**config.mk**
```make
export PLATFORM = ihp-sg13g2
export DESIGN_NAME = instr_fetch_unit
export DESIGN_NICKNAME = d
export VERILOG_FILES = /design/src/rtl/instr_fetch_unit.sv
export SDC_FILE = /design/constraint.sdc
export NUM_CORES = 1
export LEC_CHECK = 0
export ABC_AREA = 1
export BUFFER_PORTS_ARGS = -buffer_cell sg13g2_buf_2
export CAP_MARGIN = 30
export CORE_MARGIN = 24
export CORE_UTILIZATION = 30
export CTS_BUF_LIST = sg13g2_buf_16
export CTS_CLUSTER_DIAMETER = 50
export DETAILED_ROUTE_END_ITERATION = 8
export SYNTH_ARGS = -nofsm -noshare
export SYNTH_HDL_FRONTEND = slang
export SYNTH_SLANG_ARGS = --single-unit
```
**constraint.sdc**
```tcl
create_clock -name Clock -period 0.85 [get_ports Clock]
set_input_delay 0.085 -clock Clock [delete_from_list [all_inputs] [get_ports Clock]]
set_output_delay 0.085 -clock Clock [all_outputs]
set_load 0.02 [all_outputs]
```
**src/rtl/instr_fetch_unit.sv**
```systemverilog
// Instruction fetch unit: walks a fetch PC through 1-cycle-latency instruction
// memory and prefetches words into a small FIFO presented via valid/ready.
//
// state | meaning
// ------+---------------------------------------------------------------
// IDLE  | not fetching; FIFO contents held and still poppable
// FETCH | issuing reads whenever the FIFO has credit for the response
// HALT  | last program word issued (no wrap); waits for flush
module instr_fetch_unit #(
  parameter int AW       = 5,
  parameter int DW       = 9,
  parameter int DEPTH    = 4,
  parameter int PROG_LEN = 32,
  parameter int WRAP     = 1
) (
  input  logic                     Clock,
  input  logic                     Resetn,
  input  logic                     Run,
  output logic                     mem_rd,
  output logic [AW-1:0]            mem_addr,
  input  logic [DW-1:0]            mem_q,
  output logic [DW-1:0]            instr,
  output logic [AW-1:0]            instr_pc,
  output logic                     instr_valid,
  input  logic                     instr_ready,
  input  logic                     flush,
  input  logic [AW-1:0]            flush_addr,
  output logic [$clog2(DEPTH):0]   fifo_level,
  output logic                     halted
);

  localparam int PW = $clog2(DEPTH);
  localparam int LW = PW + 1;
  localparam logic [AW-1:0] LAST_PC = AW'(PROG_LEN - 1);

  typedef enum logic [1:0] {
    S_IDLE  = 2'd0,
    S_FETCH = 2'd1,
    S_HALT  = 2'd2
  } state_t;

  state_t          state;
  logic [AW-1:0]   pc;
  logic [AW-1:0]   next_pc;
  logic [AW-1:0]   issue_pc;
  logic            inflight;
  logic [LW:0]     credit_used;
  logic            push;
  logic            pop;

  logic [DW-1:0]   fifo_data [DEPTH];
  logic [AW-1:0]   fifo_pc   [DEPTH];
  logic [PW-1:0]   wr_ptr;
  logic [PW-1:0]   rd_ptr;
  logic [LW-1:0]   count;

  // An outstanding read holds a FIFO slot in reserve, so the response can never overflow.
  assign credit_used = {1'b0, count} + {{LW{1'b0}}, inflight};
  assign mem_rd      = (state == S_FETCH) && Run && !flush &&
                       (credit_used < (LW+1)'(DEPTH));
  assign mem_addr    = pc;
  assign next_pc     = (pc == LAST_PC) ? '0 : pc + AW'(1);

  assign push        = inflight && !flush;
  assign pop         = instr_valid && instr_ready && !flush;

  assign instr_valid = (count != '0);
  assign instr       = instr_valid ? fifo_data[rd_ptr] : '0;
  assign instr_pc    = instr_valid ? fifo_pc[rd_ptr]   : '0;
  assign fifo_level  = count;
  assign halted      = (state == S_HALT);

  // Fetch FSM, PC, and the in-flight tracking for the 1-cycle memory latency.
  always_ff @(posedge Clock or negedge Resetn) begin
    if (!Resetn) begin
      state    <= S_IDLE;
      pc       <= '0;
      issue_pc <= '0;
      inflight <= 1'b0;
    end else begin
      // mem_rd is already low during a flush, so the response slot is cleared too.
      inflight <= mem_rd;
      if (mem_rd) issue_pc <= pc;
      if (flush) begin
        pc    <= flush_addr;
        state <= Run ? S_FETCH : S_IDLE;
      end else begin
        if (mem_rd) pc <= next_pc;
        case (state)
          S_IDLE:  if (Run) state <= S_FETCH;
          S_FETCH: begin
            if (!Run)
              state <= S_IDLE;
            else if (mem_rd && (pc == LAST_PC) && (WRAP == 0))
              state <= S_HALT;
          end
          S_HALT:  ;
          default: state <= S_IDLE;
        endcase
      end
    end
  end

  // FIFO pointers and occupancy; flush and reset discard everything at once.
  always_ff @(posedge Clock or negedge Resetn) begin
    if (!Resetn) begin
      wr_ptr <= '0;
      rd_ptr <= '0;
      count  <= '0;
    end else if (flush) begin
      wr_ptr <= '0;
      rd_ptr <= '0;
      count  <= '0;
    end else begin
      if (push) wr_ptr <= wr_ptr + PW'(1);
      if (pop)  rd_ptr <= rd_ptr + PW'(1);
      case ({push, pop})
        2'b10:   count <= count + LW'(1);
        2'b01:   count <= count - LW'(1);
        default: ;
      endcase
    end
  end

  // FIFO storage; unreset because the outputs are masked while empty.
  always_ff @(posedge Clock) begin
    if (push) begin
      fifo_data[wr_ptr] <= mem_q;
      fifo_pc[wr_ptr]   <= issue_pc;
    end
  end

  // A push into a full FIFO means the credit accounting above is broken.
  a_no_overflow: assert property (@(posedge Clock) disable iff (!Resetn)
    !(push && !pop && (count == LW'(DEPTH))));

endmodule

```
# After elaboration in Yosys (flattened, before gate mapping)
# Memories as Yosys holds them, arrays and structs flattened.
# Index checks and enable logic that the tools add are counted.
dict set report totals {
  output_inout_bits 25
  in_bits 19
  register_bits 20
  wordCells 56
  ram_bits 56
  memories 2
}
dict set report op_classes {
  addsub 6
  n_reduce_logical 14
  n_lt_le_gt_ge 1
  eq_ne 8
  n_mux 18
}
# memory words word_bits rd rd_clocked_by_memory_dff wr line_no
set mem_list {}
lappend mem_list {fifo_data 4 9 1 0 1 51} ;# logic [DW-1:0] fifo_data [DEPTH];
lappend mem_list {fifo_pc 4 5 1 0 1 52} ;# logic [AW-1:0] fifo_pc [DEPTH];
# operator n
set op_table {}
lappend op_table {{$mux 5} 4}
lappend op_table {{$mux 2} 7}
lappend op_table {{$mux 9} 1}
lappend op_table {{$logic_and 1x1->1} 6}
lappend op_table {{$ne 3x3->1 const B} 2}
lappend op_table {{$pmux 2 s3} 1}
lappend op_table {{$pmux 3 s2} 1}
lappend op_table {{$reduce_bool 2->1} 3}
lappend op_table {{$reduce_bool 3->1} 2}
lappend op_table {{$add 5x1->5 const B} 1}
lappend op_table {{$eq 5x5->1 const B} 1}
lappend op_table {{$add 2x1->2 const B} 2}
lappend op_table {{$add 3x1->4} 1}
lappend op_table {{$eq 2x1->1 const B} 2}
lappend op_table {{$eq 2x2->1 const B} 2}
lappend op_table {{$lt 4x3->1 const B} 1}
lappend op_table {{$add 3x1->3 const B} 1}
lappend op_table {{$mux 1} 3}
lappend op_table {{$mux 3} 1}
lappend op_table {{$reduce_and 3->1} 1}
lappend op_table {{$sub 3x1->3 const B} 1}
lappend op_table {{$logic_not 2->1} 1}
lappend op_table {{$ne 2x2->1 const B} 1}
lappend op_table {{$logic_not 1->1} 1}

# Logic depth before layout (Yosys ltp)
# Gate-level depths: netlist (run 1).
dict set report logic_depth {
  ltp_word 6
  mapped_depth 9
}

# Worst setup path after synthesis (run 1)
# Ideal clock, no wire load.
dict set report synth_path {
  path_type {register to register}
  start {reg count[0], in the netlist fifo_level[0]}
  end {reg count[2], in the netlist fifo_level[2]}
  setup_ns 0.120
  arrival_time_ns 0.838
  t_required_ns 0.730
  setup_slack_ns -0.108
  path_stages_with_launch 10
  path_cell_list {dfrbpq_1 > nor2_2 > nand2_2 > nand2_2 > nand2_2 > nand2_2 > nand3_1 > nand2_1 > nand2_1 > nor2b_1}
}
dict set report synth_between {
  elab_chain_len 6
  word_cells_on_any_way 10
  cone_classes {2 x add/sub; 2 x eq/ne; 2 x mux; 4 x reduce/logical}
}
# item line_no
set synth_rtl {}
lappend synth_rtl {{start: declaration} 55} ;# logic [LW-1:0] count;
lappend synth_rtl {{start signal: assignment} 118} ;# 2'b10: count <= count + LW'(1);
lappend synth_rtl {{start signal: assignment} 119} ;# 2'b01: count <= count - LW'(1);
lappend synth_rtl {{$reduce_bool 3->1 (*)} 67} ;# assign instr_valid = (count != '0);
lappend synth_rtl {{via instr_valid} 24} ;# output logic instr_valid,
lappend synth_rtl {{$logic_and 1x1->1 (*) (2 in series)} 65} ;# assign pop = instr_valid && instr_ready && !flush;
lappend synth_rtl {{$eq 2x1->1 / $eq 2x2->1 (equally long branches)} 117} ;# case ({push, pop})
lappend synth_rtl {{$pmux 3 s2} 117}
lappend synth_rtl {{$mux 3} 110} ;# end else if (flush) begin
# Mark *: on every way through the listed nets, which the timed path passes. The rest lies on a longest branch.
# A chain may end at the register's enable or synchronous reset.

# Worst setup path after layout (run 1)
dict set report layout_path {
  start {reg rd_ptr[0]}
  end {out instr[0]}
}
dict set report layout_between {
  elab_chain_len 2
}
# item line_no
set layout_rtl {}
lappend layout_rtl {{start: declaration} 54} ;# logic [PW-1:0] rd_ptr;
lappend layout_rtl {{start signal: assignment} 116} ;# if (pop) rd_ptr <= rd_ptr + PW'(1);
lappend layout_rtl {{$mem_v2 4x9} --}
lappend layout_rtl {{$mux 9} 68} ;# assign instr = instr_valid ? fifo_data[rd_ptr] : '0;
lappend layout_rtl {{end: declaration} 22} ;# output logic [DW-1:0] instr,
# Every way passes these cells.

==> results.yml, run 1 <==
finish:
  area_growth_pct: 48.13
  fin_util: 0.4604
  final_cell_mix: "76 x o21ai_1, 69 x dfrbpq_1, 63 x nand2_1"
  final_nets: 621
  drive_gt1_frac: 0.2871
  diodes: 0
  layout_commonest_cell: "o21ai_1"
sta:
  grt_setup_unrepaired: "yes"
  fmax_ghz: 0.9326
  slew_headroom: 0.9226
  clock_skew_ps: 4.009
  fanout_violations: 1
  tightest_slew_ps: 194.0
  fin_crit_ps: 1072
  final-max-slew-violation-count: 0
  finalWorstSetupSlack_ps: -222.2
  hold_viol: 0
  fin_crit_sh: 1.261
  setup-tns-final_ps: -3805
  setup_viol: 46
route:
  finalWirelength_mm: 13.38
  vias_per_cell: 5.228
  dr_wl_metal4_um: 199
  wl_per_cell_um: 21.83
  ant_nets: 0
  drt_iter0_drc: 118
  drc: 0
  dr.pass1.iters: 4
  vias: 3205
  metal2_length_mm: 7.540
  dr_wl_metal3_mm: 5.639
floorplan:
  row_count: 38
  start_util: 0.3108
  io_pins: 44
  die_w_um: 196.8
  dieArea_mm2: 0.03873
  tap_cells: 0
  core_area_mm2: 0.02137
  die_h_um: 196.8
worst_setup_path:
  cp_data_required_time_ps: 760
  reg2regPathDepth: 10
  crit_slowest_cell: "dfrbpq_2"
  cp_cell_sequence: "inv_4 -> buf_16 -> buf_8 -> nand2b_1 -> nand3_1 -> a21oi_1 -> buf_2"
  cp.arrival_ps: 990
  crit_fanout: 7
  worst_setup_path_start_kind: "flop"
  end_kind: "primary output"
  reg2reg_slack_ps: -160
  critPathKind: "flop to primary output"
  critical-path-max-stage-delay_ps: 200
clocking:
  cts.clk_slew.worst_paths_ps: 30
  h-tree-depth: 4
  tritoncts: "built"
  cts.path.max_buffers: 2
  cts.sinks: 75
  cts_root_buffer: "buf_16"
  clock_latency_ps: 210
  numCtsBuffers: 17
status:
  status: "finished, violations left"
  failed_checks: "max-fanout violations, negative setup slack"
synthesis:
  syn-mean-instance-area_um2: 15.85
  ys_types: 26
  synth-seq-cells: 75
  yosys_warnings: 1
  yosysSeqAreaShare: 0.5531
  syn_inst: 419
  synth_area_mm2: 0.006643
placement:
  numPortBuffers: 42
  hpwl_mm: 9.501
  place.gp.congestion: 0.4877
grt:
  antenna_found_initial: 0
  grt_pass1_vias: 3397
  grt.overflow.total: 0
  track_usage: 0.04746
  grt_max_degree: 17
  grt_pass1_wl_mm: 21.17
hold_path:
  min_path_cells: 3
  hold_class: "primary input to flop"
power:
  powerDensity_mw_per_mm2: 1419
  worst_ir_drop_vdd_mv: 42.85
  power_leakage_nw: 805.6
flow_run:
  maxCapViolations: 0
sequential cells by signal, indices dropped and copies added, names as in the netlist:
signal,flops
state,1
inflight,1
fifo_data,36
fifo_pc,20
issue_pc,5
rd_ptr,2
mem_addr,5
fifo_level,3
wr_ptr,2
final cells by class:
| cell class | count | area (µm²) |
|---|---|---|
| clock inverter | 13 | 70.76 |
| fill | 1241 | 11530 |
| multi-input combinational | 271 | 2540 |
| timing repair buffer | 135 | 2063 |
| sequential | 75 | 3685 |
| inverter | 45 | 295.7 |
| clock buffer | 17 | 771.1 |
| tie | 57 | 413.7 |
routing by layer:
layer	up-vias	global-route usage	part of all wire
Metal1	1749	-	-
Metal2	1417	0.1185	0.56
Metal3	39	0.07589	0.42
Metal4	0	0	0.015
Metal5	-	0	0
through the flow:
stage               power, mW  area, µm²  setup WS, ps  hold slack [ps]  instances
floorplan               7.577       7074        -72.85            167.9        474
global placement        8.848       8045        -35.24            182.7        565
detailed placement      8.917       8045        -74.17            183.2        565
CTS                     13.52       9302        -222.1            34.80        602
global route            14.60       9839        -313.6            42.05        613
finish                  13.96       9839        -222.2            51.22        613
where the power goes:
group / switching (mW) / internal, mW
combinational: 1.83 / 1.96
sequential: 0.242 / 5.76
clock: 1.24 / 2.93
total: 3.31 / 10.6
synthesized netlist by cell type:
cell type	n	area [µm²]
a21oi_1	40	362.9
a22oi_1	2	21.70
buf_1	8	58.06
buf_16	1	45.36
buf_2	6	54.43
buf_4	10	145.2
buf_8	1	23.59
dfrbpq_1	75	3674
inv_1	40	217.7
inv_2	3	21.77
inv_8	2	36.29
nand2_1	77	558.8
nand2_2	6	65.32
nand2b_1	28	254.0
nand3_1	24	217.7
nand4_1	2	21.77
nor2_1	7	50.80
nor2_2	2	21.77
nor2b_1	1	9.072
nor3_1	2	18.14
nor3_2	1	16.33
o21ai_1	76	689.5
tiehi	1	7.258
tielo	1	7.258
xnor2_1	2	29.03
xor2_1	1	14.52
timing repair:
action / 4_1_cts / 5_1_grt
gates resized for setup: 54 / 52
pin swaps: 20 / 20
setup endpoints to repair: 61 / 85
setup buffers: 6 / 13
gates cloned: 0 / 0
hold buffers: 1 / 0
hold endpoints to repair: 1 / 0
final timing paths:
path | end | from
max reg2reg | fifo_level[2] | fifo_level[0]
max | instr[0] | rd_ptr[0]
min in group asynchronous | mem_addr[3] | Resetn
max in group asynchronous | issue_pc[0] | Resetn
min | mem_addr[2] | flush_addr[2]
min reg2reg | fifo_data[1][0] | fifo_data[1][0]
worst max-delay path, delay by kind of cell, from the launching register on:
kind	cells	cell delay (ps)
buffers and inverters	4	330
flip-flops	1	200
AND/OR/NAND/NOR	2	130
AO/OA/AOI/OAI	1	110
kinds of logic (layout without fill, tap and decap cells):
group | after synthesis | after routing | share of synthesized area
buf+inv | 71 | 210 | 0.09069
xor+xnor | 3 | 3 | 0.006556
simple gates | 150 | 150 | 0.1857
compound gates | 118 | 118 | 0.1617
flops | 75 | 75 | 0.5531
other cells | 2 | 57 | 0.002185
Note: power is estimated with default switching activity, not from simulation.
==> inputs of run 2 (changes only) <==
--- a/config.mk
+++ b/config.mk
@@ -8,11 +8,13 @@
 export ABC_AREA = 1
 export BUFFER_PORTS_ARGS = -buffer_cell sg13g2_buf_2
 export CAP_MARGIN = 30
+export CORE_ASPECT_RATIO = 0.7
 export CORE_MARGIN = 24
-export CORE_UTILIZATION = 30
+export CORE_UTILIZATION = 52
 export CTS_BUF_LIST = sg13g2_buf_16
 export CTS_CLUSTER_DIAMETER = 50
 export DETAILED_ROUTE_END_ITERATION = 8
+export PLACE_DENSITY = 0.77
 export SYNTH_ARGS = -nofsm -noshare
 export SYNTH_HDL_FRONTEND = slang
 export SYNTH_SLANG_ARGS = --single-unit
==> constraint.sdc (replaced) <==
create_clock -name Clock -period 0.85 [get_ports Clock]
set_input_delay 0.0425 -clock Clock [delete_from_list [all_inputs] [get_ports Clock]]
set_output_delay 0.0425 -clock Clock [all_outputs]
set_load 0.02 [all_outputs]
==> run 2 against run 1 <==
- the run still ends with max-fanout violations, negative setup slack unresolved
- cell area grew 5.0%
- combinational power increased by 11%
- core utilization up 38 points
- sequential power increased by 1%
- clock skew rose by 4.7 ps
- critical endpoint is now fifo_level[0]
- highest routed layer is now Metal5
==> results.yml, run 2 (synthesis gave the netlist of run 1 again) <==
clocking:
  cts.clk_slew.worst_paths_ps: 30
  cts_root_buffer: "buf_16"
  clock_latency_ps: 220
  cts.sinks: 75
  numCtsBuffers: 17
  tritoncts: "built"
  cts.path.max_buffers: 2
  h-tree-depth: 4
worst_setup_path:
  startpoint: "fifo_level[2]"
  cp_data_required_time_ps: 940
  cp.arrival_ps: 1190
  crit_fanout: 5
  r2r_start: "fifo_level[2]"
  critPathKind: "flop to flop"
  end_kind: "flop"
  worst_setup_path_start_kind: "flop"
grt:
  grt.overflow.total: 0
  grt_pass1_vias: 3510
  track_usage: 0.07761
  antenna_found_initial: 0
  grt_pass1_wl_mm: 22.89
  grt_max_degree: 17
floorplan:
  io_pins: 44
  die_h_um: 142.6
  dieArea_mm2: 0.02610
  row_count: 24
  start_util: 0.5429
  tap_cells: 0
  die_w_um: 183.1
  core_area_mm2: 0.01224
finish:
  layout_commonest_cell: "o21ai_1"
  drive_gt1_frac: 0.3008
  finalNonFillerCells: 625
  largest-register: "fifo_data"
  final_nets: 631
  largest_reg_flops: 36
  final_cell_mix: "76 x o21ai_1, 70 x dfrbpq_1, 63 x nand2_1"
  fillers: 348
  diodes: 0
  top_regs: "fifo_data (36), fifo_pc (20)"
  area_growth_pct: 55.50
status:
  status: "finished, violations left"
  failed_checks: "max-fanout violations, negative setup slack"
placement:
  place.gp.congestion: 0.4823
  numPortBuffers: 42
  dp.cells: 557
  hpwl_mm: 9.363
  dp_slack_ps: -105.5
power:
  sw_frac_of_total: 0.2567
  worst_ir_drop_vdd_mv: 22.67
  p_int_mw: 10.79
  pwr-share-seq: 0.419
  pwr-share-clk: 0.292
  pwr-share-comb: 0.290
  powerDensity_mw_per_mm2: 1405
  power_leakage_nw: 245.8
  switchingPower_mw: 3.727
sta:
  grt_setup_unrepaired: "yes"
  tightest_slew_ps: 167.9
  slew_headroom: 0.9330
  fin_crit_sh: 1.296
  clock_skew_ps: 8.671
  final-max-slew-violation-count: 0
  fanout_violations: 1
  hold_viol: 0
  fin_crit_ps: 1101
  setup_viol: 87
  fmax_ghz: 0.9080
  finalWorstSetupSlack_ps: -251.3
route:
  drc: 0
  wl_per_cell_um: 29.09
  drt_iter0_drc: 361
  vias: 3795
  finalWirelength_mm: 18.18
  ant_nets: 0
  vias_per_cell: 6.072
  dr.pass1.iters: 4
hold_path:
  hold_class: "primary input to flop"
  hp-start: "flush_addr[4]"
flow_run:
  maxCapViolations: 0
-- run 2: cell types whose count changed in the layout (fill, tap and decap cells not counted), sizes merged --
cell / delta
inv: +2
dlygate4sd3: +2
buf: +8
-- run 2: per-stage QoR --
step	power, mW	instance area, µm²	hold slack, ps	setup TNS [ps]	utilization
CTS	13.51	9526	26.49	-4053	0.7785
finish	14.52	10330	29.62	-9031	0.8442
global route	15.06	10330	25.00	-15620	0.8442
floorplan	7.570	7073	125.4	-104.4	-
detailed placement	8.637	7793	141.9	-2254	0.6369
global placement	8.550	7793	139.9	-454.4	0.6369
-- run 2: path summary, 6_finish.rpt --
path,end,slack [ps],depth (start not counted)
max in group asynchronous,issue_pc[2],540,2
setup / recovery,fifo_level[0],-250,10
hold reg to reg,fifo_data[2][2],290,2
setup reg to reg,fifo_level[0],-250,10
min in group asynchronous,mem_addr[4],80,1
hold / removal,mem_addr[4],30,3
-- run 2: power by group through the flow --
| stage | sequential (mW) | clock (mW) | combinational, mW |
|---|---|---|---|
| CTS | 6.01 | 4.22 | 3.28 |
| detailed placement | 6.02 | 0 | 2.62 |
| global route | 6.12 | 4.42 | 4.51 |
| floorplan | 6.02 | 0 | 1.55 |
| finish | 6.08 | 4.23 | 4.21 |
| global placement | 6.00 | 0 | 2.55 |
-- run 2: layer usage --
| layer | up-vias | routed length [µm] | GRT usage |
|---|---|---|---|
| Metal1 | 1765 | - | - |
| Metal2 | 1796 | 9836 | 0.2106 |
| Metal3 | 226 | 6559 | 0.1106 |
| Metal4 | 8 | 1705 | 0.002648 |
| Metal5 | - | 83 | 0 |
-- run 2: repair_timing --
| item | in CTS | in global routing |
|---|---|---|
| hold buffers | 3 | 0 |
| setup endpoints to repair | 75 | 88 |
| setup buffers | 17 | 20 |
| gates resized for setup | 83 | 73 |
| hold endpoints to repair | 3 | 0 |
| pin swaps | 19 | 16 |
-- run 2: area by class of cell --
type                            instances  area, µm²  share of cell area
Clock buffer                           17      771.1             0.07465
Clock inverter                         15      81.65            0.007904
Inverter                               45      323.0             0.03127
Multi-Input combinational cell        271       2560              0.2478
Sequential cell                        75       3683              0.3566
Tie cell                               57      413.7             0.04005
Timing Repair Buffer                  145       2497              0.2417
-- run 2: critical path, cell delays in order (launching register included) --
cell and delay (ps):
dfrbpq_2 220, inv_8 30, buf_8 70, nand2_2 30, buf_2 90, nand3_1 150, nand2_2 110, buf_1 80
buf_2 70, a21oi_1 50, a21oi_1 70
==> inputs of run 3 (changes only) <==
--- a/config.mk
+++ b/config.mk
@@ -11,10 +11,10 @@
 export CORE_ASPECT_RATIO = 0.7
 export CORE_MARGIN = 24
 export CORE_UTILIZATION = 52
-export CTS_BUF_LIST = sg13g2_buf_16
 export CTS_CLUSTER_DIAMETER = 50
 export DETAILED_ROUTE_END_ITERATION = 8
 export PLACE_DENSITY = 0.77
+export SLEW_MARGIN = 20
 export SYNTH_ARGS = -nofsm -noshare
 export SYNTH_HDL_FRONTEND = slang
 export SYNTH_SLANG_ARGS = --single-unit
==> run 3 against run 2 <==
- the flow still finishes with violations (max-fanout violations, negative setup slack)
- cell area shrank 9.3%
- routed wire length shrank 21%
- first-iteration DRC count shrank 24%
- count of clock-buffer cells in the layout grew 10
- global-route usage shrank 0.55 points
- largest power group unchanged
- clock skew shrank 3.3 ps
==> results.yml, run 3 (synthesis gave the netlist of run 1 again) <==
placement:
  place.gp.congestion: 0.4823
  hpwl_mm: 9.363
  numPortBuffers: 42
  place_area_mm2: 0.007793
worst_setup_path:
  worst_setup_path_start_kind: "flop"
  cp.arrival_ps: 1110
  crit_slowest_cell: "dfrbpq_2"
  cp_data_required_time_ps: 810
  crit_fanout: 6
  reg2regPathDepth: 11
  end_kind: "primary output"
  startpoint: "rd_ptr[0]"
  cp_cell_sequence: "inv_4 -> buf_1 -> nand2b_1 -> nand3_1 -> a21oi_1 -> buf_2"
  critical-path-max-stage-delay_ps: 200
  reg2reg_slack_ps: -270
  critPathKind: "flop to primary output"
  r2r_start: "fifo_level[2]"
  rr_endpoint: "fifo_level[2]"
floorplan:
  core_area_mm2: 0.01224
  tap_cells: 0
  io_pins: 44
  die_w_um: 183.1
  die_h_um: 142.6
  dieArea_mm2: 0.02610
  row_count: 24
  start_util: 0.5429
sta:
  slew_headroom: 0.9221
  fin_crit_sh: 1.350
  clock_skew_ps: 5.345
  finalWorstSetupSlack_ps: -297.9
  fin_crit_ps: 1148
  grt_setup_unrepaired: "yes"
  setup_viol: 73
  fmax_ghz: 0.8711
  hold_viol: 0
  tightest_slew_ps: 195.3
  fanout_violations: 1
  final-max-slew-violation-count: 0
finish:
  largest-register: "fifo_data"
  final_nets: 633
  drive_gt1_frac: 0.2679
  fillers: 473
  layout_commonest_cell: "o21ai_1"
  area_growth_pct: 41.11
  multiInputGateArea_mm2: 0.002489
  fin_area_mm2: 0.009373
  top_regs: "fifo_data (36), fifo_pc (20)"
  fin_util: 0.7660
  seq_area_mm2: 0.003687
  final_cell_mix: "76 x o21ai_1, 68 x nand2_1, 68 x dfrbpq_1"
  diodes: 0
  largest_reg_flops: 36
clocking:
  cts.sinks: 75
  cts.clk_slew.worst_paths_ps: 30
  cts.path.max_buffers: 2
  h-tree-depth: 4
  numCtsBuffers: 17
  cts_root_buffer: "buf_4"
  tritoncts: "built"
  clock_latency_ps: 340
power:
  worst_ir_drop_vdd_mv: 12.25
  sw_frac_of_total: 0.2532
  pwr-share-clk: 0.209
  switchingPower_mw: 3.103
  powerDensity_mw_per_mm2: 1307
  pwr-share-comb: 0.301
  p_int_mw: 9.151
  pwr-share-seq: 0.490
  power_leakage_nw: 267.6
route:
  finalWirelength_mm: 14.31
  drc: 0
  ant_nets: 0
  metal2_length_mm: 8.025
  dr.pass1.iters: 4
  wl_per_cell_um: 22.83
  vias_per_cell: 5.501
  dr_wl_metal4_um: 704
  vias: 3449
  highest_layer: "Metal4"
  drt_iter0_drc: 276
  dr_wl_metal3_mm: 5.584
grt:
  grt_pass1_wl_mm: 21.38
  grt_pass1_vias: 3396
  antenna_found_initial: 0
  grt_max_degree: 17
  track_usage: 0.07214
  grt.overflow.total: 0
hold_path:
  hold_class: "primary input to flop"
  holdPathEnd: "rd_ptr[0]"
  hp-start: "instr_ready"
  min_path_cells: 4
status:
  failed_checks: "max-fanout violations, negative setup slack"
  status: "finished, violations left"
flow_run:
  maxCapViolations: 0
-- run 3: cell types whose count changed in the layout (fill, tap and decap cells not counted), sizes merged --
cell and change:
inv -10, dlygate4sd3 +14, buf -2
-- run 3: repair_timing --
| item | in CTS | in global routing |
|---|---|---|
| setup buffers | 11 | 12 |
| gates resized for setup | 65 | 38 |
| endpoints found under the setup margin | 70 | 86 |
| cloned | 0 | 0 |
| hold buffers | 17 | 0 |
| hold endpoints to repair | 49 | 0 |
| pin swaps | 18 | 15 |
-- run 3: how the worst max path moves through the flow --
stage	slack, ps	endpoint
5_1_grt	-390	fifo_level[2]
3_3_place_gp	-40	fifo_level[2]
6_report	-300	instr_pc[2]
3_5_place_dp	-110	fifo_level[2]
4_1_cts	-300	instr_pc[1]
2_1_floorplan	-70	fifo_level[2]
-- run 3: cell type report --
cell class | count | area share
flip-flops and latches | 75 | 0.3933
multi-input cells | 271 | 0.2656
repair buffers | 147 | 0.2120
clock buffers | 27 | 0.04955
tie cells | 57 | 0.04413
inverters | 45 | 0.03252
clock inverters | 5 | 0.002904
-- run 3: worst max-delay path: cells and delay by family (launching register included) --
family	cells	cell delay, ps
buffers and inverters	3	300
and+or+nand+nor	2	150
DFF	1	200
AOI/OAI and AO/OA	1	120
-- run 3: per-layer routing --
metal	GRT usage	vias up
Metal5	0	-
Metal4	0.0008826	0
Metal3	0.1051	113
Metal2	0.1944	1569
Metal1	-	1767
-- run 3: power by group through the flow --
stage | Combinational, mW | Sequential [mW] | Clock (mW)
2_1_floorplan | 1.55 | 6.02 | 0
3_3_place_gp | 2.55 | 6.00 | 0
3_5_place_dp | 2.62 | 6.02 | 0
4_1_cts | 3.19 | 5.98 | 2.59
5_1_grt | 3.99 | 6.06 | 2.75
6_report | 3.69 | 6.00 | 2.56
-- run 3: stage by stage --
step	total power [mW]	worst slack, ps	setup TNS, ps	hold WS [ps]	std cells
final	12.25	-297.9	-7398	51.96	627
after global routing	12.80	-388.9	-11850	45.99	627
after CTS	11.76	-297.4	-5912	15.09	617
after detailed placement	8.637	-105.5	-2254	141.9	557
after global placement	8.550	-44.62	-454.4	139.9	557
after floorplan	7.570	-72.85	-104.4	125.4	474
